## src/rtl/regfile_sb.sv

```systemverilog
// regfile_sb: CPU register file with two combinational read ports and one
// synchronous write port. It has an optional hardwired zero register, an
// optional write-to-read bypass, and a per-register scoreboard that decode
// uses to stall on RAW hazards.
module regfile_sb #(
  parameter int WIDTH    = 64,
  parameter int DEPTH    = 32,
  parameter int ZERO_REG = 1,
  parameter int BYPASS   = 1,
  localparam int AW      = $clog2(DEPTH)
) (
  input  logic             clk,
  input  logic             rst_n,
  input  logic [AW-1:0]    ra1,
  input  logic [AW-1:0]    ra2,
  output logic [WIDTH-1:0] rd1,
  output logic [WIDTH-1:0] rd2,
  input  logic             we,
  input  logic [AW-1:0]    wa,
  input  logic [WIDTH-1:0] wd,
  input  logic             iss_en,
  input  logic [AW-1:0]    iss_addr,
  output logic             pend1,
  output logic             pend2
);

  localparam logic [31:0] DEPTH_U = 32'(DEPTH);

  logic [WIDTH-1:0] regs [DEPTH];
  logic [DEPTH-1:0] pending;
  logic             wr_ok;
  logic             iss_ok;
  logic             rd1_ok;
  logic             rd2_ok;

  // An address is usable if it names a real register that is not the hardwired zero
  function automatic logic usable(input logic [AW-1:0] a);
    return (32'(a) < DEPTH_U) && !((ZERO_REG != 0) && (a == '0));
  endfunction

  assign wr_ok  = we && usable(wa);
  assign iss_ok = iss_en && usable(iss_addr);
  assign rd1_ok = usable(ra1);
  assign rd2_ok = usable(ra2);

  // Register storage: cleared on reset, written on retire when the target is usable
  always_ff @(posedge clk or negedge rst_n) begin
    if (!rst_n) begin
      for (int i = 0; i < DEPTH; i++) begin
        regs[i] <= '0;
      end
    end else if (wr_ok) begin
      regs[wa] <= wd;
    end
  end

  // Scoreboard: retire clears, issue sets; the issue comes second so a new
  // producer supersedes one that retires to the same register on the same edge
  always_ff @(posedge clk or negedge rst_n) begin
    if (!rst_n) begin
      pending <= '0;
    end else begin
      if (wr_ok) begin
        pending[wa] <= 1'b0;
      end
      if (iss_ok) begin
        pending[iss_addr] <= 1'b1;
      end
    end
  end

  // Read ports: unusable addresses read 0; a same-cycle write is forwarded when
  // bypassing is enabled and then also hides the pending bit it is about to clear
  always_comb begin
    rd1   = '0;
    rd2   = '0;
    pend1 = 1'b0;
    pend2 = 1'b0;
    if (rd1_ok) begin
      if ((BYPASS != 0) && wr_ok && (wa == ra1)) begin
        rd1 = wd;
      end else begin
        rd1   = regs[ra1];
        pend1 = pending[ra1];
      end
    end
    if (rd2_ok) begin
      if ((BYPASS != 0) && wr_ok && (wa == ra2)) begin
        rd2 = wd;
      end else begin
        rd2   = regs[ra2];
        pend2 = pending[ra2];
      end
    end
  end

endmodule

```

## config.mk

```make
export PLATFORM = ihp-sg13g2
export DESIGN_NAME = regfile_sb
export DESIGN_NICKNAME = d
export VERILOG_FILES = /design/src/rtl/regfile_sb.sv
export SDC_FILE = /design/constraint.sdc
export NUM_CORES = 2
export LEC_CHECK = 0
export BUFFER_PORTS_ARGS = -buffer_cell sg13g2_buf_4
export CORE_ASPECT_RATIO = 1.4
export CORE_MARGIN = 20
export CORE_UTILIZATION = 35
export DETAILED_ROUTE_END_ITERATION = 12
export PLACE_DENSITY = 0.53
export RECOVER_POWER = 100
export SYNTH_ARGS = -nofsm -noshare
export SYNTH_HDL_FRONTEND = slang
export SYNTH_SLANG_ARGS = --single-unit
```

## constraint.sdc

```tcl
create_clock -name clk -period 1.7 [get_ports clk]
set_input_delay 0.17 -clock clk [delete_from_list [all_inputs] [get_ports clk]]
set_output_delay 0.17 -clock clk [all_outputs]
set_load 0.005 [all_outputs]
```

==> flow_summary.toml <==
[run_status]
status = "finished with violations"
violations = "max-fanout violations, negative setup slack"

[clock_tree]
cts.clk_slew.worst_paths_ns = 0.02
cts_buffer_depth = 4
root_buffer = "buf_16"
htreeDepth = 6
numCtsBuffers = 325
tritoncts = "built"
clock_latency_ns = 0.45
cts_sinks = 2015

[floorplanning]
die_x_um = 689.1
die_y_um = 948.8
initial_core_util_pct = 35.22
std_cell_rows = 239
io_pins = 218
die_area_um2 = 653800
core_area_um2 = 586300
nWellTaps = 0

[power]
vdd_drop_max_v = 0.02500
cellLeakagePower_nw = 23350
power_w = 0.1481
power_density_nw_per_um2 = 597.8

[logic_synthesis]
synth_fp_nets = 8452
synth.distinct_cells = 37
avgSynthCellArea_um2 = 24.69
yosysMostFrequentCell = "mux2_1"
netlist_instances = 8364
synth_area_um2 = 206500
synth_top_area_share_pct = 47.81
seq_area_frac_synth_pct = 47.81
synth_common_cells = "2361 x mux2_1, 2015 x dfrbpq_1, 744 x mux4_1"
yosys_most_used_dff = "dfrbpq_1"
synth_warnings = 1
synthTopCellsByArea = "dfrbpq_1 48%, mux2_1 21%, mux4_1 14%"
ys_ff_latch = 2015
yosys.area.top_type = "dfrbpq_1"

[worst_setup_path]
worst-setup-path-type = "in -> reg"
crit_fanout = 8
worstSetupEndpointType = "flop"
arrival_ns = 2.74
start_kind = "input pin"
rrSetupSlack_ns = -0.50
cp.required_ns = 2.03

[place]
portBuffers = 217
dp_hpwl_mm = 528.8
gp_congestion = 0.5133
placed_area_um2 = 228900

[sta]
worst_slack_ns = -0.7113
max_freq_mhz = 414.7
finalCritPeriodShare_pct = 141.8
tightest_slew_ns = 0.7028
slew_violations = 0
timing.slew.headroom_pct = 71.97
hold_viol = 0
finalSetupViolCount = 2730
drv_fanout = 3
rsz0062_at_grt = "yes"
min_period_ns = 2.411
finClkSkew_ns = 0
finalSetupTns_ns = -437.97

[routing]
ant_nets = 0
metal2_length_mm = 345.0
top_layer = "Metal5"
wl_metal3_mm = 295.6
drt_wl_total_mm = 683.0
viasPerCell = 8.059
metal4WireLength_mm = 41.08
via_count = 86790
drc = 0
wl_per_cell_um = 63.42
drt_iter0_drc = 7560
drt_first_pass_iters = 5

[grt]
grt_pass1_vias = 86790
track_usage_pct = 12.91
grt-ovfl-total = 0
grt_max_degree = 9
grt_pass1_wl_mm = 909.4
antenna_found_initial = 34

[cells_and_area]
multi_input_area_um2 = 93260
regArea_um2 = 99640
area_growth_pct = 19.95
nets = 10850
layout-drive-gt1-share_pct = 23.98
fillers = 33370
design_area_um2 = 247700

[worst_hold_path]
hold_class = "reg -> reg"

[run]
drv_cap = 0
sequential cells by signal, indices dropped and copies added (netlist names):
name     flops
regs      1984
pending     31
critical path, cell delays in order:
cell and delay, ns:
buf_1 0.16, buf_1 0.20, buf_1 0.17, nor2b_1 0.16
nand2b_1 0.07, buf_1 0.20, nor2_1 0.13, buf_2 0.42
buf_2 0.26, buf_1 0.42, buf_16 0.18, mux2_1 0.16
power breakdown:
group / total (W) / switching [W] / internal, W
sequential: 0.0816 / 0.00485 / 0.0767
clock: 0.0438 / 0.0156 / 0.0282
combinational: 0.0227 / 0.00928 / 0.0134
cell type report:
class / count / area share, %
multi-input cells: 5265 / 37.65
repair buffers: 3090 / 15.93
diodes: 9 / 0.01978
inverters: 61 / 0.1407
clock inverters: 1 / 0.002198
clock buffers: 329 / 6.025
flip-flops and latches: 2015 / 40.23
final timing paths:
path / start / end / depth (start not counted)
max: wa[3] / regs[1408] / 12
min reg2reg: regs[811] / regs[811] / 2
min in group asynchronous: rst_n / pending[14] / 3
min: regs[811] / regs[811] / 2
max in group asynchronous: rst_n / regs[497] / 8
max reg2reg: regs[135] / regs[135] / 26
through the flow:
step,instances,setup slack (ns),util (%),hold slack (ns)
CTS,10690,-0.6519,42.64,0.01730
floorplan,8364,0.3889,-,0.2670
global route,10760,-0.7513,42.24,0.06535
global placement,10100,-0.7824,39.03,0.2818
finish,10770,-0.7113,42.24,0.2950
detailed placement,10110,-0.9597,39.03,0.2881
cell families (layout without fill, tap and decap cells):
kind of cell / count (synthesis) / in the layout / share of synthesized area [%]
DFF: 2015 / 2015 / 47.81
and+or+nand+nor: 1068 / 1068 / 4.505
AOI/OAI and AO/OA: 1082 / 1082 / 5.465
xor gates and xnor gates: 10 / 10 / 0.07030
buffers and inverters: 1084 / 3481 / 7.672
muxes: 3105 / 3105 / 34.48
other: 0 / 9 / 0
cell usage in the layout, fill, tap and decap left out, types with 5 or more instances in the layout:
cell | synthesis | routed
nand2_1 | 218 | 209
dfrbpq_1 | 2015 | 1505
nor2_1 | 276 | 273
buf_16 | 12 | 433
or3_1 | 14 | 14
inv_1 | 55 | 55
inv_2 | 6 | 6
dfrbpq_2 | 0 | 510
nor4_1 | 102 | 23
mux2_2 | 0 | 23
a21oi_2 | 1 | 34
buf_8 | 336 | 528
nand3_1 | 31 | 31
nor2b_2 | 0 | 6
buf_1 | 297 | 1508
a21o_2 | 0 | 5
antennanp | 0 | 9
nor2b_1 | 25 | 19
xnor2_1 | 8 | 8
nor2_2 | 34 | 37
nand2b_1 | 227 | 224
nor4_2 | 6 | 85
or4_1 | 7 | 7
and3_1 | 8 | 8
dlygate4sd3_1 | 0 | 76
mux4_1 | 744 | 744
mux2_1 | 2361 | 2338
and2_1 | 18 | 17
nand2_2 | 2 | 11
a221oi_1 | 204 | 204
a21o_1 | 35 | 30
a21oi_1 | 108 | 75
or2_1 | 35 | 34
a22oi_1 | 126 | 126
nand4_1 | 9 | 9
buf_2 | 113 | 476
buf_4 | 265 | 395
o21ai_1 | 608 | 608
nor3_2 | 3 | 25
nor3_1 | 47 | 25
what timing repair did:
action                                  in CTS  in global routing
hold buffers                                76                  0
endpoints found under the hold margin     1075                  0
endpoints found under the setup margin     130                131
pin swaps                                  274                203
setup buffers                              215                 74
resized for setup                          761                258
metal layers:
layer / vias to the layer above / GRT usage [%]
Metal5: - / 0.04821
Metal1: 38670 / -
Metal3: 3848 / 20.19
Metal4: 95 / 0.9589
Metal2: 44180 / 31.52
(Power assumes the default switching activity.)
